This run uses the ASAP7 PDK with modified .lib files. The gates' delay, capacitance and power values were changed, so the results differ from those of the original ASAP7. The other PDK files (.lef, .gds, wire RC) are unchanged.

## config.mk

```make
export PLATFORM = asap7
export DESIGN_NAME = fetch_stage
export DESIGN_NICKNAME = d
export VERILOG_FILES = /design/src/rtl/fetch_stage.sv
export SDC_FILE = /design/constraint.sdc
export NUM_CORES = 1
export LEC_CHECK = 0
export ABC_AREA = 1
export ABC_CLOCK_PERIOD_IN_PS = 320
export BC_NLDM_LIB_FILES = /design/modified/asap7sc7p5t_AO_RVT_FF_nldm_211120.lib /design/modified/asap7sc7p5t_INVBUF_RVT_FF_nldm_220122.lib /design/modified/asap7sc7p5t_OA_RVT_FF_nldm_211120.lib /design/modified/asap7sc7p5t_SIMPLE_RVT_FF_nldm_211120.lib /design/modified/asap7sc7p5t_SEQ_RVT_FF_nldm_220123.lib
export BUFFER_PORTS_ARGS = -buffer_cell BUFx2_ASAP7_75t_R
export CORE_UTILIZATION = 44
export CORNER = BC
export CTS_CLUSTER_DIAMETER = 8
export DETAILED_ROUTE_END_ITERATION = 10
export GPL_TIMING_DRIVEN = 0
export PLACE_DENSITY = 0.7
export SYNTH_ARGS = -nofsm -noshare
export SYNTH_HDL_FRONTEND = slang
export SYNTH_SLANG_ARGS = --single-unit
```

## constraint.sdc

```tcl
# times in ps, capacitances in fF
create_clock -name clk -period 320 [get_ports clk]
set_clock_uncertainty 20 [all_clocks]
set_input_delay 16 -clock clk [delete_from_list [all_inputs] [get_ports clk]]
set_output_delay 16 -clock clk [all_outputs]
set_load 2 [all_outputs]
```

## src/rtl/fetch_stage.sv

```systemverilog
// Instruction-fetch stage: owns the PC, reads instruction memory combinationally and
// fills the IF/ID register, honouring stall, redirect and HALT.
module fetch_stage #(
    parameter int              PC_W     = 16,
    parameter int              INST_W   = 16,
    parameter logic [PC_W-1:0] RESET_PC = 16'h0000,
    parameter logic [3:0]      HALT_OP  = 4'hF,
    parameter logic [INST_W-1:0] NOP_INST = 16'h0000
) (
    input  logic              clk,
    input  logic              rst,
    input  logic              stopPipe,
    input  logic              selPC,
    input  logic [PC_W-1:0]   branchTarget,
    output logic [PC_W-1:0]   instAddr,
    input  logic [INST_W-1:0] instData,
    output logic [INST_W-1:0] instD,
    output logic [PC_W-1:0]   pcD,
    output logic              validD,
    output logic              halted,
    output logic [1:0]        dbg_state
);

    typedef enum logic [1:0] {
        BOOT = 2'd0,
        RUN  = 2'd1,
        HALT = 2'd2
    } state_t;

    state_t              state, state_nx;
    logic [PC_W-1:0]     pc, pc_nx;
    logic [INST_W-1:0]   inst_nx;
    logic [PC_W-1:0]     pcd_nx;
    logic                valid_nx;
    logic                is_halt;

    assign instAddr  = pc;
    assign halted    = (state == HALT);
    assign dbg_state = state;
    assign is_halt   = (instData[INST_W-1 -: 4] == HALT_OP);

    always_ff @(posedge clk or negedge rst) begin
        if (!rst) begin
            state  <= BOOT;
            pc     <= RESET_PC;
            instD  <= NOP_INST;
            pcD    <= '0;
            validD <= 1'b0;
        end else begin
            state  <= state_nx;
            pc     <= pc_nx;
            instD  <= inst_nx;
            pcD    <= pcd_nx;
            validD <= valid_nx;
        end
    end

    // Redirect beats stall; instData is only sampled in RUN so memory X's never land in IF/ID.
    always_comb begin
        state_nx = state;
        pc_nx    = pc;
        inst_nx  = instD;
        pcd_nx   = pcD;
        valid_nx = validD;
        case (state)
            BOOT: state_nx = RUN;
            RUN: begin
                if (selPC) begin
                    pc_nx    = branchTarget;
                    inst_nx  = NOP_INST;
                    valid_nx = 1'b0;
                end else if (!stopPipe) begin
                    inst_nx  = instData;
                    pcd_nx   = pc;
                    valid_nx = 1'b1;
                    if (is_halt) state_nx = HALT;
                    else         pc_nx    = pc + {{(PC_W-1){1'b0}}, 1'b1};
                end
            end
            HALT: begin
                if (selPC) begin
                    pc_nx    = branchTarget;
                    inst_nx  = NOP_INST;
                    valid_nx = 1'b0;
                    state_nx = RUN;
                end else if (!stopPipe) begin
                    inst_nx  = NOP_INST;
                    valid_nx = 1'b0;
                end
            end
            default: state_nx = BOOT;
        endcase
    end

endmodule

```

## asap7_excerpts/config.mk

```make
# Excerpt of asap7/config.mk
# The design's config.mk overrides what is set with ?=.
export DONT_USE_CELLS          = *x1p*_ASAP7* *xp*_ASAP7*
export DONT_USE_CELLS          += SDF* ICG*
export IO_PLACER_H             ?= M4
export IO_PLACER_V             ?= M5
export MIN_ROUTING_LAYER       ?= M2
export MIN_CLK_ROUTING_LAYER   ?= M4
export MAX_ROUTING_LAYER       ?= M7
```

## asap7_excerpts/tech.lef

```lef
# Excerpt of asap7/lef/asap7_tech_1x_201209.lef
LAYER M1
  TYPE ROUTING ;
  DIRECTION VERTICAL ;
  PITCH 0.036 ;
  WIDTH 0.018 ;
END M1
LAYER M2
  TYPE ROUTING ;
  DIRECTION HORIZONTAL ;
  WIDTH 0.018 ;
  PITCH 0.045 0.036 ;
END M2
LAYER M3
  TYPE ROUTING ;
  DIRECTION VERTICAL ;
  PITCH 0.036 ;
  WIDTH 0.018 ;
END M3
LAYER M4
  TYPE ROUTING ;
  DIRECTION HORIZONTAL ;
  PITCH 0.048 ;
  WIDTH 0.024 ;
END M4
LAYER M5
  TYPE ROUTING ;
  DIRECTION VERTICAL ;
  PITCH 0.048 ;
  WIDTH 0.024 ;
END M5
LAYER M6
  TYPE ROUTING ;
  DIRECTION HORIZONTAL ;
  PITCH 0.064 ;
  WIDTH 0.032 ;
END M6
LAYER M7
  TYPE ROUTING ;
  DIRECTION VERTICAL ;
  PITCH 0.064 ;
  WIDTH 0.032 ;
  TYPE ROUTING ;
  DIRECTION VERTICAL ;
END M7
# Excerpt of asap7/lef/asap7sc7p5t_28_R_1x_220121a.lef
SITE asap7sc7p5t
  CLASS CORE ;
  SIZE 0.054 BY 0.270 ;
END asap7sc7p5t
```

## asap7_excerpts/setRC.tcl

```tcl
# Excerpt of asap7/setRC.tcl
# kohm/um and fF/um, for estimates until the routed wires are extracted.
set_layer_rc -layer M2 -resistance 4.62311E-02 -capacitance 1.84542E-01
set_layer_rc -layer M3 -resistance 3.63251E-02 -capacitance 1.53955E-01
set_layer_rc -layer M4 -resistance 2.03083E-02 -capacitance 1.89434E-01
set_layer_rc -layer M5 -resistance 1.93005E-02 -capacitance 1.71593E-01
set_layer_rc -layer M6 -resistance 1.18619E-02 -capacitance 1.76146E-01
set_layer_rc -layer M7 -resistance 1.25311E-02 -capacitance 1.47030E-01
set_wire_rc -signal -resistance 3.23151E-02 -capacitance 1.73323E-01
set_wire_rc -clock -resistance 5.13971E-02 -capacitance 1.44549E-01
```

## asap7_excerpts/modified/cells.lib

```liberty
/* Modified .lib (not the original ASAP7 values) */
/* Excerpt of the modified library that the flow read. Cells: for some kinds of gate, the type with
   the most total area after synthesis of run 1. It also covers part of the worst setup path after
   synthesis of run 1. Delay tables are given for some arcs of that path, cut to the rows and
   columns near its slews and loads. Of an arc's conditions, only those that set its delay on the
   path are kept. The other tables are samples, cut to their first index points. All files have the
   units and conditions of the first. Other cells, attributes and tables are omitted. */
/* /design/modified/asap7sc7p5t_AO_RVT_FF_nldm_211120.lib (modified) */
library (asap7sc7p5t_AO_RVT_FF_nldm_211120) {
  delay_model : table_lookup;
  capacitive_load_unit (1,ff);
  leakage_power_unit : "1pW";
  time_unit : "1ps";
  voltage_unit : "1V";
  input_threshold_pct_fall : 50;
  input_threshold_pct_rise : 50;
  nom_voltage : 0.77;
  output_threshold_pct_fall : 50;
  output_threshold_pct_rise : 50;
  slew_lower_threshold_pct_fall : 10;
  slew_lower_threshold_pct_rise : 10;
  slew_upper_threshold_pct_fall : 90;
  slew_upper_threshold_pct_rise : 90;
  lu_table_template (delay_template_7x7_x1) {
    variable_1 : input_net_transition;
    variable_2 : total_output_net_capacitance;
  }
  cell (AO32x1_ASAP7_75t_R) {
    area : 0.11664;
    leakage_power () {
      value : 67.2709;
    }
    pin (Y) {
      direction : output;
      function : "(A1 * A2 * A3) + (B1 * B2)";
      timing () {
        related_pin : "A1";
        timing_sense : positive_unate;
        timing_type : combinational;
        cell_rise (delay_template_7x7_x1) {
          index_1 ("5, 10");
          index_2 ("0.72, 1.44");
          values ( \
            "15.14, 17.5562", \
            "16.3625, 18.7733" \
          );
        }
      }
    }
    pin (A1) {
      direction : input;
      capacitance : 0.700476;
    }
    pin (A2) {
      direction : input;
      capacitance : 0.591869;
    }
    pin (A3) {
      direction : input;
      capacitance : 0.651984;
    }
    pin (B1) {
      direction : input;
      capacitance : 0.612245;
    }
    pin (B2) {
      direction : input;
      capacitance : 0.558292;
    }
  }
}
/* /design/modified/asap7sc7p5t_INVBUF_RVT_FF_nldm_220122.lib (modified) */
library (asap7sc7p5t_INVBUF_RVT_FF_nldm_211120) {
  lu_table_template (delay_template_7x7_x1) {
    variable_1 : input_net_transition;
    variable_2 : total_output_net_capacitance;
  }
  cell (BUFx12f_ASAP7_75t_R) {
    area : 0.26244;
    pin (Y) {
      direction : output;
      function : "A";
      timing () {
        related_pin : "A";
        timing_sense : positive_unate;
        timing_type : combinational;
        cell_fall (delay_template_7x7_x1) {
          index_1 ("5, 10, 20");
          index_2 ("5.76, 11.52, 23.04");
          values ( \
            "9.189, 10.4992, 12.6851", \
            "10.3911, 11.7022, 13.9048", \
            "12.6485, 13.9698, 16.1854" \
          );
        }
      }
    }
    pin (A) {
      direction : input;
      capacitance : 2.47166;
    }
  }
  cell (BUFx6f_ASAP7_75t_R) {
    area : 0.1458;
    leakage_power () {
      value : 284.414;
    }
    pin (Y) {
      direction : output;
      function : "A";
    }
    pin (A) {
      direction : input;
      capacitance : 1.2665;
    }
  }
  cell (INVx1_ASAP7_75t_R) {
    area : 0.04374;
    leakage_power () {
      value : 43.7057;
    }
    pin (Y) {
      direction : output;
      function : "!A";
    }
    pin (A) {
      direction : input;
      capacitance : 0.786273;
    }
  }
  cell (INVx6_ASAP7_75t_R) {
    area : 0.11664;
    pin (Y) {
      direction : output;
      function : "!A";
      timing () {
        related_pin : "A";
        timing_sense : negative_unate;
        timing_type : combinational;
        cell_fall (delay_template_7x7_x1) {
          index_1 ("20, 40");
          index_2 ("5.76, 11.52");
          values ( \
            "8.22242, 11.5692", \
            "10.3212, 14.8025" \
          );
        }
      }
    }
    pin (A) {
      direction : input;
      capacitance : 4.44651;
    }
  }
}
/* /design/modified/asap7sc7p5t_OA_RVT_FF_nldm_211120.lib (modified) */
library (asap7sc7p5t_OA_RVT_FF_nldm_211120) {
  lu_table_template (delay_template_7x7_x1) {
    variable_1 : input_net_transition;
    variable_2 : total_output_net_capacitance;
  }
  cell (OAI21x1_ASAP7_75t_R) {
    area : 0.11664;
    leakage_power () {
      value : 103.479;
    }
    pin (Y) {
      direction : output;
      function : "(!A1 * !A2) + (!B)";
    }
    pin (A1) {
      direction : input;
      capacitance : 1.12768;
    }
    pin (A2) {
      direction : input;
      capacitance : 0.981817;
    }
    pin (B) {
      direction : input;
      capacitance : 1.25479;
    }
  }
  cell (OAI22x1_ASAP7_75t_R) {
    area : 0.1458;
    pin (Y) {
      direction : output;
      function : "(!A1 * !A2) + (!B1 * !B2)";
      timing () {
        related_pin : "B2";
        timing_sense : negative_unate;
        timing_type : combinational;
        when : "(A1 * A2 * !B1)";
        cell_rise (delay_template_7x7_x1) {
          index_1 ("5, 10, 20");
          index_2 ("0.72, 1.44");
          values ( \
            "9.36474, 11.2937", \
            "10.8849, 12.828", \
            "13.7843, 16.0496" \
          );
        }
      }
    }
    pin (A1) {
      direction : input;
      capacitance : 1.08985;
    }
    pin (A2) {
      direction : input;
      capacitance : 1.21502;
    }
    pin (B1) {
      direction : input;
      capacitance : 1.00499;
    }
    pin (B2) {
      direction : input;
      capacitance : 1.13683;
    }
  }
}
/* /design/modified/asap7sc7p5t_SIMPLE_RVT_FF_nldm_211120.lib (modified) */
library (asap7sc7p5t_SIMPLE_RVT_FF_nldm_250407) {
  lu_table_template (delay_template_7x7) {
    variable_1 : input_net_transition;
    variable_2 : total_output_net_capacitance;
  }
  power_lut_template (power_template_7x7) {
    variable_1 : input_transition_time;
    variable_2 : total_output_net_capacitance;
  }
  cell (AND2x4_ASAP7_75t_R) {
    area : 0.1458;
    cell_leakage_power : 116.981;
    leakage_power () {
      value : 116.981;
    }
    pin (Y) {
      direction : output;
      function : "(A * B)";
      timing () {
        related_pin : "A";
        timing_sense : positive_unate;
        timing_type : combinational;
        cell_rise (delay_template_7x7) {
          index_1 ("5, 10, 20");
          index_2 ("2.88, 5.76");
          values ( \
            "12.8848, 15.1584", \
            "13.7718, 16.0458", \
            "15.3202, 17.6077" \
          );
        }
      }
    }
    pin (A) {
      direction : input;
      capacitance : 1.30882;
    }
    pin (B) {
      direction : input;
      capacitance : 1.26127;
    }
  }
  cell (NAND2x1_ASAP7_75t_R) {
    area : 0.08748;
    cell_leakage_power : 86.1669;
    leakage_power () {
      value : 86.1669;
    }
    pin (Y) {
      direction : output;
      function : "(!A) + (!B)";
      timing () {
        related_pin : "B";
        timing_sense : negative_unate;
        timing_type : combinational;
        cell_rise (delay_template_7x7) {
          index_1 ("5, 10");
          index_2 ("0.72, 1.44");
          values ( \
            "4.60991, 6.15095", \
            "5.77486, 7.33813" \
          );
        }
      }
      internal_power () {
        related_pin : "B";
        rise_power (power_template_7x7) {
          index_1 ("5, 10, 20");
          index_2 ("0.72, 1.44");
          values ( \
            "0.251222, 0.274667", \
            "0.22913, 0.24947", \
            "0.221319, 0.233488" \
          );
        }
      }
    }
    pin (A) {
      direction : input;
      capacitance : 1.02503;
    }
    pin (B) {
      direction : input;
      capacitance : 1.02652;
    }
  }
  cell (NOR2x1_ASAP7_75t_R) {
    area : 0.08748;
    cell_leakage_power : 32.111;
    leakage_power () {
      value : 32.111;
    }
    pin (Y) {
      direction : output;
      function : "(!A * !B)";
      timing () {
        related_pin : "A";
        timing_sense : negative_unate;
        timing_type : combinational;
        cell_rise (delay_template_7x7) {
          index_1 ("5, 10, 20");
          index_2 ("0.72, 1.44");
          values ( \
            "5.62883, 7.19599", \
            "6.63989, 8.25707", \
            "7.94246, 9.87059" \
          );
        }
      }
      internal_power () {
        related_pin : "B";
        rise_power (power_template_7x7) {
          index_1 ("5, 10, 20");
          index_2 ("0.72, 1.44, 2.88");
          values ( \
            "0.716816, 0.733381, 0.746705", \
            "0.698398, 0.712136, 0.73024", \
            "0.695143, 0.702114, 0.71366" \
          );
        }
      }
    }
    pin (A) {
      direction : input;
      capacitance : 1.23107;
    }
    pin (B) {
      direction : input;
      capacitance : 1.24773;
    }
  }
  cell (OR5x1_ASAP7_75t_R) {
    area : 0.11664;
    cell_leakage_power : 57.4767;
    leakage_power () {
      value : 57.4767;
    }
    pin (Y) {
      direction : output;
      function : "(A) + (B) + (C) + (D) + (E)";
      timing () {
        related_pin : "A";
        timing_sense : positive_unate;
        timing_type : combinational;
        cell_rise (delay_template_7x7) {
          index_1 ("5, 10, 20");
          index_2 ("0.72, 1.44");
          values ( \
            "8.8645, 10.4483", \
            "9.98777, 11.5713", \
            "11.8459, 13.4464" \
          );
        }
      }
    }
    pin (A) {
      direction : input;
      capacitance : 0.635421;
    }
    pin (B) {
      direction : input;
      capacitance : 0.585175;
    }
    pin (C) {
      direction : input;
      capacitance : 0.582931;
    }
    pin (D) {
      direction : input;
      capacitance : 0.583386;
    }
    pin (E) {
      direction : input;
      capacitance : 0.629047;
    }
  }
  cell (TIEHIx1_ASAP7_75t_R) {
    area : 0.04374;
    cell_leakage_power : 0.527556;
    leakage_power () {
      value : 0.527556;
    }
    pin (H) {
      direction : output;
      function : "1";
    }
  }
  cell (XOR2x2_ASAP7_75t_R) {
    area : 0.16038;
    cell_leakage_power : 186.11;
    leakage_power () {
      value : 186.11;
    }
    pin (Y) {
      direction : output;
      function : "(A * !B) + (!A * B)";
      timing () {
        related_pin : "A";
        timing_sense : non_unate;
        timing_type : combinational;
        cell_rise (delay_template_7x7) {
          index_1 ("5, 10");
          index_2 ("1.44, 2.88");
          values ( \
            "26.2874, 29.2294", \
            "27.9572, 30.9039" \
          );
        }
      }
    }
    pin (A) {
      direction : input;
      capacitance : 1.13524;
    }
    pin (B) {
      direction : input;
      capacitance : 1.23318;
    }
  }
}
/* /design/modified/asap7sc7p5t_SEQ_RVT_FF_nldm_220123.lib (modified) */
library (asap7sc7p5t_SEQ_RVT_FF_nldm_220123) {
  lu_table_template (delay_template_7x7) {
    variable_1 : input_net_transition;
    variable_2 : total_output_net_capacitance;
  }
  power_lut_template (passive_power_template_7x1) {
    variable_1 : input_transition_time;
  }
  cell (DFFASRHQNx1_ASAP7_75t_R) {
    area : 0.37908;
    leakage_power () {
      value : 131.563;
    }
    pin (QN) {
      direction : output;
      function : "IQN";
      timing () {
        related_pin : "CLK";
        timing_sense : non_unate;
        timing_type : rising_edge;
        cell_fall (delay_template_7x7) {
          index_1 ("5, 10, 20");
          index_2 ("2.88, 5.76, 11.52");
          values ( \
            "42.0809, 50.7509, 64.7331", \
            "43.465, 52.1324, 66.1141", \
            "45.9892, 54.657, 68.6363" \
          );
        }
      }
    }
    pin (CLK) {
      direction : input;
      capacitance : 0.593719;
      internal_power () {
        when : "(!D * !RESETN * !SETN * !QN)";
        rise_power (passive_power_template_7x1) {
          index_1 ("5, 10, 20");
          values ( \
            "0.31443, 0.30988, 0.305474" \
          );
        }
      }
    }
    pin (D) {
      direction : input;
      capacitance : 0.735646;
    }
    pin (RESETN) {
      direction : input;
      capacitance : 0.947433;
    }
    pin (SETN) {
      direction : input;
      capacitance : 1.37406;
    }
    ff (IQN,IQNN) {
      clear : "!SETN";
      clocked_on : "CLK";
      next_state : "!D";
      preset : "!RESETN";
    }
  }
}
```

The following results are with the modified .lib, not the original.
# Word-level counts from Yosys, hierarchy flattened
# Cells that the tools add are included.
[word_totals]
output_inout_bits = 52
ff_bits = 51
elab_cells = 44
[classes]
n_eq_ne = 10
mux = 20
n_reduce_logical = 6
bitwise_logic = 2
addsub = 1
[op_table]
columns = ["operator", "count"]
rows = [
  ["two-way mux 16 bit", 8],
  ["one-hot mux 16 bit (2 select lines)", 2],
  ["adder 16 x 1 -> 16 bit (second input constant)", 1],
  ["!= test 3 bit (second input constant)", 3],
  ["two-way mux 2 bit", 4],
  ["!= test 2 bit (second input constant)", 4],
  ["AND reduction 4 bit", 2],
  ["one-hot mux 2 bit (3 select lines)", 1],
  ["AND reduction 3 bit", 2],
  ["equality test 4 bit (second input constant)", 1],
  ["two-way mux 1 bit", 4],
  ["equality test 2 x 1 -> 1 bit (second input constant)", 1],
  ["equality test 2 bit (second input constant)", 1],
  ["zero test 2 bit", 1],
  ["NOT 1 bit", 2],
  ["one-hot mux 1 bit (2 select lines)", 1],
  ["nonzero test 2 bit", 1],
]

# Longest topological paths before layout
# Gate-level depths: netlist of run 1.
[logic_depth]
depth_word = 5
mapped_depth = 9
ltp_nobuf = 8

# Worst setup path before layout of run 1
# Ideal clock, no wire load.
[synth_timing]
path_kind = "reg-to-reg"
from = "register state[1] (netlist: dbg_state[1])"
to = "register pc[3] (netlist: instAddr[3])"
synth_period_minus_slack_ps = 177.0
t_required_ps = 286.7
slack_ps = 143.0
stages_incl_launch_ff = 9
arrival_ps = 143.6
path_cell_list = "DFFASRHQNx1 > INVx5 > NAND2x2 > NAND2x2 > INVx6 > BUFx12f > OAI22x1 > NAND2x1 > NAND2x1"
[synth_between]
elab_chain_cells = 3
word_cells_on_any_way = 8
cone_classes = "5 x eq/ne; 1 x mux; 2 x reduce/logical"
[synth_lines]
columns = ["item", "line_no", "text"]
rows = [
  ["start, declared", "30", "state_t state, state_nx;"],
  ["start signal, assigned", "50", "state <= state_nx;"],
  ["equality test 2 x 1 -> 1 bit or equality test 2 bit (tied branches)", "65", "case (state)"],
  ["!= test 3 bit (no source line) (tied with other cells)", "--", ""],
  ["AND reduction 4 bit (no source line)", "--", ""],
  ["end signal, assigned", "51", "pc <= pc_nx;"],
  ["end, declared", "31", "logic [PC_W-1:0] pc, pc_nx;"],
]
# Several ways; a longest one is shown, not always the timed one.
# A chain may end at the register's enable or synchronous reset.

# Final worst setup path of run 1
[layout_timing]
from = "register state[0] (netlist: dbg_state[0])"
to = "register pcD[12]"
[layout_between]
elab_chain_cells = 2
[layout_lines]
columns = ["item", "line_no", "text"]
rows = [
  ["equality test 2 x 1 -> 1 bit", "65", ""],
  ["AND reduction 3 bit (no source line)", "--", ""],
  ["end signal, assigned", "53", "pcD <= pcd_nx;"],
  ["end, declared", "18", "output logic [PC_W-1:0] pcD,"],
]
# No other way between the ends.

# Use of the excerpt's cells after synthesis of run 1
[synth_cell_usage]
columns = ["cell", "count", "area_um2"]
rows = [
  ["DFFASRHQNx1", 51, 19.333],
  ["NAND2x1", 59, 5.161],
  ["NOR2x1", 44, 3.849],
  ["OAI21x1", 24, 2.799],
  ["INVx1", 59, 2.581],
  ["AO32x1", 14, 1.633],
  ["BUFx6f", 5, 0.729],
  ["BUFx12f", 2, 0.525],
  ["AND2x4", 3, 0.437],
  ["XOR2x2", 2, 0.321],
  ["OR5x1", 2, 0.233],
  ["OAI22x1", 1, 0.146],
  ["INVx6", 1, 0.117],
  ["TIEHIx1", 1, 0.044],
  ["other types (16)", 84, 10.206],
  ["total", 352, 48.114],
]

# Worst setup path after synthesis of run 1, arc by arc
# Ideal clock, no wire load.
[synth_launch]
path_kind = "reg-to-reg"
launch_clk_at_ps = 0.0
[synth_arcs]
columns = ["cell", "pins", "edges", "in_slew_ps", "load_cap_fF", "arc_delay_ps"]
rows = [
  ["DFFASRHQNx1", "CLK to QN", "rise to fall", 0.0, 8.02, 54.9],
  ["INVx5", "A to Y", "fall to rise", 45.7, 5.38, 13.8],
  ["NAND2x2", "B to Y", "rise to fall", 16.7, 5.59, 9.5],
  ["NAND2x2", "B to Y", "fall to rise", 15.2, 12.36, 18.3],
  ["INVx6", "A to Y", "rise to fall", 31.6, 9.69, 12.2],
  ["BUFx12f", "A to Y", "fall to fall", 15.2, 12.14, 13.0],
  ["OAI22x1", "B2 to Y", "fall to rise", 7.4, 1.02, 10.9],
  ["NAND2x1", "B to Y", "rise to fall", 16.1, 1.03, 5.9],
  ["NAND2x1", "B to Y", "fall to rise", 7.4, 0.74, 5.2],
]
[synth_capture]
arrival_ps = 143.6
t_required_ps = 286.7
slack_ps = 143.0

The following results are with the modified .lib, not the original.
==> summary.md, run 1 <==
| Metric | Value |
|---|---|
| CTS tree | done |
| GP Congestion | 0.5699 |
| FF+latch count, synth | 51 |
| Compound-cell area share of the yosys netlist | 0.1448 |
| # diodes | 0 |
| Xor/xnor cell area share of the yosys netlist | 0.006667 |
| Syn. warnings | 1 |
| Worst vdd ir | 7.319 mV |
| Largest net degree at the start of global routing | 48 |
| CP cell instances | INVx5, NAND2x2, NOR2x2, AND2x4, BUFx6f, NOR2x1, AO21x2 |
| DRT iter0 DRCs | 77 |
| Die H | 12.46 um |
| Crit-path slowest cell | DFFASRHQNx1 |
| Worst-path fanout max | 10 |
| Synth top area share | 0.4018 |
| Final #Nets | 643 |
| Routed Antenna Nets | 0 |
| Data required, critical path | 320 ps |
| Gr usage total | 0.08892 |
| Async set-reset flop share out of synthesis | 1.000 |
| CP top delay family | flip-flops |
| Outcome | completed |
| Die ar. | 155.2 um2 |
| Post-synthesis adder-cell area fraction | 0 |
| Post-DR wirelength/cell | 1.572 um |
| Post-synth top flop | DFFASRHQNx1 |
| Max-Cap Viols | 0 |
| Setup TNS | 0 ps |
| Worst-Skew Late Latency | 33 ps |
| Synth top cells by count | 59 x INVx1, 59 x NAND2x1, 51 x DFFASRHQNx1 |
| Vias per cell | 5.658 |
| Via count | 3870 |
| Mapped Area | 48.11 um2 |
| Htree depth | 2 |
| Max-slew violations | 0 |
| Grt ovf | 0 |
| Syn Area/Cell | 0.1367 um2 |
| Max_slew headroom | 0.5634 |
| RSZ-0062 raised after global routing | no |
| # DRC | 0 |
| Share of post-route cells with drive strength above 1 | 0.4326 |
| Post-synthesis simple-gate area fraction | 0.3406 |
| Clock transition at path regs | 29 ps |
| Clk sinks | 51 |
| Hold Path Class | in -> reg |
| CORE AREA | 106.9 um2 |
| Area of the multi-input gates | 23.68 um2 |
| Worst-Margin Slew | 139.7 ps |
| Setup repair bufs after CTS | 0 |
| WL final | 1075 um |
| HPWL Detailed | 746.1 um |
| Unique masters post-synth | 30 |
| PwrDens | 18710 nW/um2 |
| Detailed Routing Iterations Pass 1 | 4 |
| Fillcell total | 596 |
| Vias in the first global route | 3872 |
| Fin Hold WS | 0.5319 ps |
| Largest family of logic cells by synthesized area | simple AND/OR/NAND/NOR gates |
| Crit path largest cell delay | 60 ps |
| Reg area | 19.33 um2 |
| CP arrival | 196 ps |
| Final Cycle Share | 0.6112 |
| Setup crit end kind | flip-flop |
| Highest clock rate | 5.113 GHz |
| Lkg Pwr | 33.57 nW |
| Starting density of the core | 0.4500 |
| I/O pin cnt | 88 |
| Hold Vio Cnt, Final | 0 |
| Top area cells in the synthesized netlist | DFFASRHQNx1 40%, NAND2x1 11%, NOR2x1 8.0% |
| Row Count | 38 |
| First-pass GRT wire length | 1760 um |
| Period minus WS final | 195.6 ps |
| Final setup fails | 0 |
| Post-synthesis sequential area ratio | 0.4018 |
| Biggest area consumer among synthesized cells | DFFASRHQNx1 |
| Max clock buf depth | 2 |
| Layout area overhead | 40.45% |
| Num CTS Buffers | 5 |
| Kind of critical path | reg -> reg |
| Die X | 12.46 um |
| Root buf cell | BUFx2 |
| Startpoint Class | flip-flop |
| Buf/Inv on CP | 2 |
| PortBufs | 87 |
| Post-Synthesis Cells | 352 |
## final cells by class
type                    count  area share
plain buffers              17     0.02999
inverters                  64     0.04488
clock buffers               7    0.008414
clock inverters             1   0.0008630
flip-flops and latches     51      0.2861
well taps                  76     0.03279
multi-input cells         219      0.3504
repair buffers            198      0.2136
tie cells                  51     0.03301
## where the power goes
| group | internal [mW] | switching, mW | leakage [nW] |
|---|---|---|---|
| combinational | 0.311 | 0.421 | 29.2 |
| clock | 0.0313 | 0.0841 | 0.447 |
| sequential | 0.327 | 0.0901 | 3.94 |
## worst reg2reg max path, stage by stage, from the launching register on
cell         delay [ps]
DFFASRHQNx1          60
INVx5                15
NAND2x2              14
NOR2x2               15
AND2x4               22
BUFx6f               17
NOR2x1               10
AO21x2               11
## cell families (layout without fill, tap and decap cells)
kind of cell / count (synthesis) / count (layout)
and+or+nand+nor: 153 / 153
buffers and inverters: 81 / 287
AOI/OAI and AO/OA: 64 / 64
DFF: 51 / 51
xor gates and xnor gates: 2 / 2
other: 1 / 51
## metrics by stage
step	util	instances	instance area (um2)	total power, mW	setup slack [ps]
2_1_floorplan	-	402	50.30	0.9630	143.0
3_3_place_gp	0.5505	565	58.86	1.113	134.2
3_5_place_dp	0.5505	565	58.86	1.119	132.1
4_1_cts	0.6320	684	67.58	1.269	128.3
5_1_grt	0.6320	684	67.58	1.316	120.2
6_report	0.6320	684	67.58	1.264	124.4
## cell usage in the layout, fill, tap and decap left out, types with 5 or more instances in the layout
master,instances
BUFx2,210
INVx1,59
NAND2x1,59
DFFASRHQNx1,51
TIEHIx1,51
NOR2x1,44
OAI21x1,24
NAND3x1,18
AO32x1,14
AO21x2,13
AO21x1,11
NOR3x1,8
NAND2x2,6
NOR2x2,5
BUFx6f,5
## worst paths after layout
check                             start      endpoint  slack [ps]  depth (start not counted)
setup reg to reg           dbg_state[0]       pcD[12]         124                          7
setup / recovery           dbg_state[0]       pcD[12]         124                          7
max in group asynchronous           rst      instD[1]         229                          4
hold reg to reg             instAddr[2]   instAddr[2]          25                          1
min in group asynchronous           rst      instD[6]           2                          3
hold / removal             instData[15]  dbg_state[1]         0.5                          5
## registers in the layout, indices dropped and copies added, names as in the netlist
register / flops
dbg_state: 2
instAddr: 16
instD: 16
pcD: 16
validD: 1
## timing repair
action                    in CTS  in global routing
hold endpoints to repair      85                  0
gates resized for setup        0                  0
hold buffers                 111                  0
## metal layers
metal  up-vias  GRT usage  wire [um]
M7           -          0          0
M6           0          0          0
M5           0    0.02166         30
M4          38    0.03429        130
M3         238     0.1860        530
M2        2032     0.1923        382
M1        1562          -          -
Note: power is estimated with default switching activity, not from simulation.
==> run 2: changes to the inputs <==
--- a/config.mk
+++ b/config.mk
@@ -6,7 +6,7 @@
 export NUM_CORES = 1
 export LEC_CHECK = 0
 export ABC_AREA = 1
-export ABC_CLOCK_PERIOD_IN_PS = 320
+export ABC_CLOCK_PERIOD_IN_PS = 190
 export BC_NLDM_LIB_FILES = /design/modified/asap7sc7p5t_AO_RVT_FF_nldm_211120.lib /design/modified/asap7sc7p5t_INVBUF_RVT_FF_nldm_220122.lib /design/modified/asap7sc7p5t_OA_RVT_FF_nldm_211120.lib /design/modified/asap7sc7p5t_SIMPLE_RVT_FF_nldm_211120.lib /design/modified/asap7sc7p5t_SEQ_RVT_FF_nldm_220123.lib
 export BUFFER_PORTS_ARGS = -buffer_cell BUFx2_ASAP7_75t_R
 export CORE_UTILIZATION = 44
==> constraint.sdc (replaced) <==
# times in ps, capacitances in fF
create_clock -name clk -period 190 [get_ports clk]
set_clock_uncertainty 20 [all_clocks]
set_input_delay 9.5 -clock clk [delete_from_list [all_inputs] [get_ports clk]]
set_output_delay 9.5 -clock clk [all_outputs]
set_load 2 [all_outputs]
The following results are with the modified .lib, not the original.
==> run 2 against run 1 <==
  * The run now ends with hold timing unresolved
  * Sequential share of layout area is 1.0 points lower
  * Clock power grew 70%
  * Power grew 71%
  * Combinational power is 73% higher
  * First-iteration DRC count fell by 3.9%
  * Cell area grew 3.6%
  * Core utilization up 2.3 points
  * Sequential power grew 66%
  * Critical endpoint unchanged
  * Largest cell class unchanged
  * Largest power group unchanged
==> summary.md, run 2 (synthesized netlist as in run 1, its figures left out) <==
| Metric | Value |
|---|---|
| Highest clock rate | 5.501 GHz |
| PwrDens | 30870 nW/um2 |
| Post-route design area | 70.03 um2 |
| Grt ovf | 0 |
| Vias in the first global route | 3925 |
| Total power | 2.162 mW |
| Dpl cell area | 58.86 um2 |
| Kind of critical path | reg -> reg |
| Clk sinks | 51 |
| Die X | 12.46 um |
| Num CTS Buffers | 5 |
| Starting density of the core | 0.4500 |
| Setup TNS | 0 ps |
| I/O pin cnt | 88 |
| Clk pwr share | 0.090 |
| Period minus WS final | 181.8 ps |
| Final setup fails | 0 |
| Logic pwr share | 0.588 |
| Largest net degree at the start of global routing | 52 |
| Setup crit end kind | flip-flop |
| Row Count | 38 |
| CORE AREA | 106.9 um2 |
| Data required, critical path | 190 ps |
| Failing checks | hold timing |
| CTS tree | done |
| Worst vdd ir | 12.35 mV |
| Max clock buf depth | 2 |
| GP Congestion | 0.5699 |
| Detailed Routing Iterations Pass 1 | 4 |
| Routed Antenna Nets | 0 |
| Vias per cell | 5.673 |
| Switching Power | 1.013 mW |
| Startpoint Class | flip-flop |
| Gr usage total | 0.08867 |
| Share of post-route cells with drive strength above 1 | 0.4609 |
| # diodes | 0 |
| Root buf cell | BUFx2 |
| RSZ-0062 raised after global routing | no |
| Via count | 4062 |
| Reg2reg setup slack | 8 ps |
| Seq pwr share | 0.322 |
| Worst-Margin Slew | 192.7 ps |
| Most frequent cells in the layout | 234 x BUFx2, 59 x INVx1, 59 x NAND2x1, 51 x DFFASRHQNx1, 51 x TIEHIx1 |
| RR Endpoint | pcD[12] |
| Die H | 12.46 um |
| Final #Nets | 675 |
| Die ar. | 155.2 um2 |
| Worst-Skew Late Latency | 34 ps |
| R2r worst-path depth | 8 |
| Crit path from | dbg_state[0] |
| First-pass GRT wire length | 1768 um |
| Final setup margin | 8.218 ps |
| Cts repair resizes | 0 |
| Max_slew headroom | 0.3979 |
| PortBufs | 87 |
| Reg2reg start | dbg_state[0] |
| Most common cell after layout, fill and taps aside | BUFx2 |
| DRT iter0 DRCs | 74 |
| Lkg Pwr | 35.60 nW |
| Layout area overhead | 45.55% |
| WL final | 1123 um |
| CP arrival | 182 ps |
| Sw Share | 0.4687 |
| Max-Cap Viols | 0 |
| Hold Path Class | in -> async |
| Worst-path fanout max | 10 |
| HPWL Detailed | 746.1 um |
| # DRC | 0 |
| Hold Vio Cnt, Final | 8 |
| Internal power | 1.149 mW |
| Clock transition at path regs | 30 ps |
| Fin Hold WS | -8.673 ps |
| Htree depth | 2 |
| Post-DR wirelength/cell | 1.568 um |
| Worst setup endpoint | pcD[12] |
| Final Cycle Share | 0.9567 |
| Pre-CTS WS | 2.144 ps |
| Outcome | finished, violations left |
| Max-slew violations | 0 |
[run 2: cell types whose count changed in the layout (fill, tap and decap cells not counted), sizes merged]
cell / change
BUF: +32
[run 2: how the worst min path moves through the flow]
| stage | slack [ps] | to | from | cells past startpoint |
|---|---|---|---|---|
| detailed placement | 4 | instD[5] | instData[5] | 2 |
| CTS | -9 | instD[2] | instData[2] | 5 |
| global route | -4 | instD[2] | rst | 4 |
| global placement | 4 | instD[3] | instData[3] | 2 |
| finish | -9 | instD[2] | rst | 4 |
| floorplan | -26 | dbg_state[0] | rst | 0 |
[run 2: through the flow]
| step | utilization | hold WS (ps) | instances |
|---|---|---|---|
| final | 0.6549 | -8.673 | 716 |
| after global routing | 0.6549 | -3.909 | 716 |
| after CTS | 0.6387 | -9.062 | 693 |
| after detailed placement | 0.5505 | 3.867 | 565 |
| after global placement | 0.5505 | 3.733 | 565 |
| after floorplan | - | -25.71 | 402 |
[run 2: power by group through the flow]
stage	sequential (mW)	clock, mW	combinational (mW)
finish	0.695	0.195	1.27
floorplan	0.701	0	0.921
CTS	0.695	0.197	1.26
detailed placement	0.715	0	1.17
global route	0.705	0.207	1.34
global placement	0.713	0	1.16
[run 2: timing repair]
item                                    4_1_cts  5_1_grt
endpoints found under the hold margin        85       14
endpoints found under the setup margin        8        1
setup buffers                                 4        4
pin swaps                                     0        1
hold buffers                                116       19
[run 2: critical path, cell delays in order, from the launching register on]
cell and delay, ps:
DFFASRHQNx1 39, BUFx3 13, INVx5 8, NAND2x2 11, NOR2x2 14, AND2x4 21, BUFx6f 14, NOR2x1 7
AO21x2 11
[run 2: final cells by class]
type	instances	area, um2
inverter	64	3.033
buffer	17	2.027
tie	51	2.231
tap	76	2.216
fill	566	36.90
timing repair buffer	230	16.88
sequential	51	19.33
multi-input combinational	219	23.68
clock inverter	1	0.05832
clock buffer	7	0.5686
[run 2: layer usage]
layer	vias to the layer above	wire (um)	GRT usage	share of wire
M1	1626	-	-	-
M2	2120	376	0.1941	0.33
M3	274	556	0.1825	0.50
M4	42	152	0.03534	0.14
M5	0	38	0.02166	0.034
M6	0	0	0	0
M7	-	0	0	0
==> run 3: changes to the inputs <==
--- a/config.mk
+++ b/config.mk
@@ -5,7 +5,6 @@
 export SDC_FILE = /design/constraint.sdc
 export NUM_CORES = 1
 export LEC_CHECK = 0
-export ABC_AREA = 1
 export ABC_CLOCK_PERIOD_IN_PS = 190
 export BC_NLDM_LIB_FILES = /design/modified/asap7sc7p5t_AO_RVT_FF_nldm_211120.lib /design/modified/asap7sc7p5t_INVBUF_RVT_FF_nldm_220122.lib /design/modified/asap7sc7p5t_OA_RVT_FF_nldm_211120.lib /design/modified/asap7sc7p5t_SIMPLE_RVT_FF_nldm_211120.lib /design/modified/asap7sc7p5t_SEQ_RVT_FF_nldm_220123.lib
 export BUFFER_PORTS_ARGS = -buffer_cell BUFx2_ASAP7_75t_R
@@ -14,7 +13,7 @@
 export CTS_CLUSTER_DIAMETER = 8
 export DETAILED_ROUTE_END_ITERATION = 10
 export GPL_TIMING_DRIVEN = 0
-export PLACE_DENSITY = 0.7
+export PLACE_DENSITY = 0.72
 export SYNTH_ARGS = -nofsm -noshare
 export SYNTH_HDL_FRONTEND = slang
 export SYNTH_SLANG_ARGS = --single-unit
The following results are with the modified .lib, not the original.
==> run 3 against run 2 <==
  * The run still ends with hold timing unresolved
  * Non-clock buffer count grew 28
  * Core utilization grew 8.2 points
  * Cell count shrank 8.7%
  * Highest routed layer unchanged
  * Sequential share of layout area grew 2.8 points
  * Count of clock-buffer cells in the layout shrank 1
  * Largest cell class is now non-clock buffers
  * Combinational power shrank 65%
==> summary.md, run 3 <==
| Metric | Value |
|---|---|
| DRT iter0 DRCs | 108 |
| Worst vdd ir | 5.806 mV |
| Biggest area consumer among synthesized cells | DFFASRHQNx1 |
| Pre-CTS WS | -1.346 ps |
| Detailed Routing Iterations Pass 1 | 3 |
| Top area cells in the synthesized netlist | DFFASRHQNx1 49%, OA21x2 7.3%, INVx1 6.0% |
| CP arrival | 189 ps |
| Starting density of the core | 0.4557 |
| Row Count | 34 |
| Failing checks | hold timing |
| Most frequent cells in the layout | 250 x BUFx2, 54 x INVx1, 51 x DFFASRHQNx1, 51 x TIEHIx1, 28 x OA21x2 |
| Highest clock rate | 5.342 GHz |
| CTS tree | done |
| I/O pin cnt | 88 |
| Period minus WS final | 187.2 ps |
| WL M3 | 579 um |
| Setup TNS | 0 ps |
| Final #Nets | 621 |
| Total power | 1.095 mW |
| Synth top cells by count | 54 x INVx1, 51 x DFFASRHQNx1, 28 x OA21x2 |
| Finished Layout Cells | 654 |
| Max_slew headroom | 0.5098 |
| Via count | 3871 |
| Final Cycle Share | 0.9853 |
| Worst-path fanout max | 5 |
| Syn. warnings | 1 |
| Largest net degree at the start of global routing | 52 |
| Max-Cap Viols | 0 |
| Crit path largest cell delay | 42 ps |
| Num CTS Buffers | 5 |
| HPWL Detailed | 668.2 um |
| Hold Path Class | in -> async |
| Worst-Skew Late Latency | 34 ps |
| Share of post-route cells with drive strength above 1 | 0.5580 |
| PwrDens | 17220 nW/um2 |
| Crit-path slowest cell | DFFASRHQNx1 |
| Htree depth | 2 |
| Wl on M2 | 357 um |
| Synth top area share | 0.4918 |
| Clock transition at path regs | 31 ps |
| PortBufs | 87 |
| CP cell instances | BUFx6f, OR4x2, OR4x1, OR3x2, AO21x1, AOI22x1 |
| Die ar. | 131.1 um2 |
| Worst-Margin Slew | 156.9 ps |
| First-pass GRT wire length | 1595 um |
| Startpoint Class | flip-flop |
| Die H | 11.45 um |
| # DRC | 0 |
| RSZ-0062 raised after global routing | yes |
| # diodes | 0 |
| Clk sinks | 51 |
| Post-synthesis sequential area ratio | 0.4918 |
| Post-DR wirelength/cell | 1.662 um |
| GP Congestion | 0.5276 |
| Vias in the first global route | 3443 |
| Buf/Inv on CP | 1 |
| Setup crit end kind | flip-flop |
| Max clock buf depth | 2 |
| Kind of critical path | reg -> reg |
| WL final | 1087 um |
| Data required, critical path | 192 ps |
| Vias per cell | 5.919 |
| Hold Vio Cnt, Final | 4 |
| Outcome | finished, violations left |
| Most common cell after layout, fill and taps aside | BUFx2 |
| Final setup margin | 2.801 ps |
| Fin Hold WS | -2.322 ps |
| Final setup fails | 0 |
| Max-slew violations | 0 |
| Async set-reset flop share out of synthesis | 1.000 |
| Top layer in use | M5 |
| Reg2reg setup slack | 3 ps |
| Grt ovf | 0 |
| Mapped Area | 39.31 um2 |
| Routed M4 length | 95 um |
| Layout Utilization | 0.7370 |
| Syn Area/Cell | 0.1445 um2 |
| Die X | 11.45 um |
| Routed Antenna Nets | 0 |
| Placed instance count | 477 |
| CORE AREA | 86.26 um2 |
| CP top delay family | simple AND/OR/NAND/NOR gates |
| Leading cell type by number of instances after synthesis | INVx1 |
| Layout area overhead | 61.72% |
| Unique masters post-synth | 31 |
| Gr usage total | 0.09253 |
| Root buf cell | BUFx2 |
| Post-Synthesis Cells | 272 |
| FF+latch count, synth | 51 |
| Lkg Pwr | 31.66 nW |
| Post-synth top flop | DFFASRHQNx1 |
-- run 3: cell families after synthesis --
kind of cell | share of synthesized area
AND/OR/NAND/NOR | 0.1298
other | 0.001113
buffers and inverters | 0.1135
AO/OA/AOI/OAI | 0.2637
flip-flops | 0.4918
-- run 3: cell type report --
class | instances | area (um2)
Inverter | 56 | 2.479
Clock inverter | 2 | 0.4082
Timing Repair Buffer | 256 | 18.94
Multi-Input combinational cell | 145 | 15.47
Fill cell | 392 | 22.69
Tap cell | 68 | 1.983
Buffer | 19 | 2.041
Tie cell | 51 | 2.231
Clock buffer | 6 | 0.6853
Sequential cell | 51 | 19.33
-- run 3: worst reg2reg max path, stage delays in order, from the launching register on --
cell         delay [ps]
DFFASRHQNx1          42
BUFx6f               12
OR4x2                25
OR4x1                28
OR3x2                22
AO21x1               17
AOI22x1              10
-- run 3: power by group --
group	switching [mW]	internal, mW	total [mW]
sequential	0.0346	0.375	0.409
combinational	0.227	0.217	0.443
clock	0.162	0.0803	0.242
-- run 3: timing repair --
action,in CTS,in global routing
gates resized for setup,0,3
setup buffers,5,10
pin swaps,0,5
hold buffers,102,52
endpoints found under the hold margin,85,22
endpoints found under the setup margin,12,26
-- run 3: worst paths after layout --
check                           startpoint            to  cells after the start
setup / recovery               instAddr[0]  instAddr[12]                      6
hold / removal                         rst  instAddr[11]                      4
setup reg to reg               instAddr[0]  instAddr[12]                      6
hold reg to reg               instAddr[12]  instAddr[12]                      2
max in group asynchronous              rst        pcD[5]                      4
min in group clk           branchTarget[3]   instAddr[3]                      7
-- run 3: metal layers --
metal / track usage / vias to the layer above
M7: 0 / -
M6: 0 / 0
M5: 0.03451 / 0
M4: 0.02134 / 62
M3: 0.1964 / 278
M2: 0.1987 / 2049
M1: - / 1482
-- run 3: metrics by stage --
| stage | area, um2 | hold WS, ps |
|---|---|---|
| 2_1_floorplan | 41.49 | -25.71 |
| 3_3_place_gp | 49.82 | 0.4809 |
| 4_1_cts | 58.79 | -21.66 |
| 5_1_grt | 63.57 | 0.6713 |
| 3_5_place_dp | 49.82 | 0.5931 |
| 6_report | 63.57 | -2.322 |
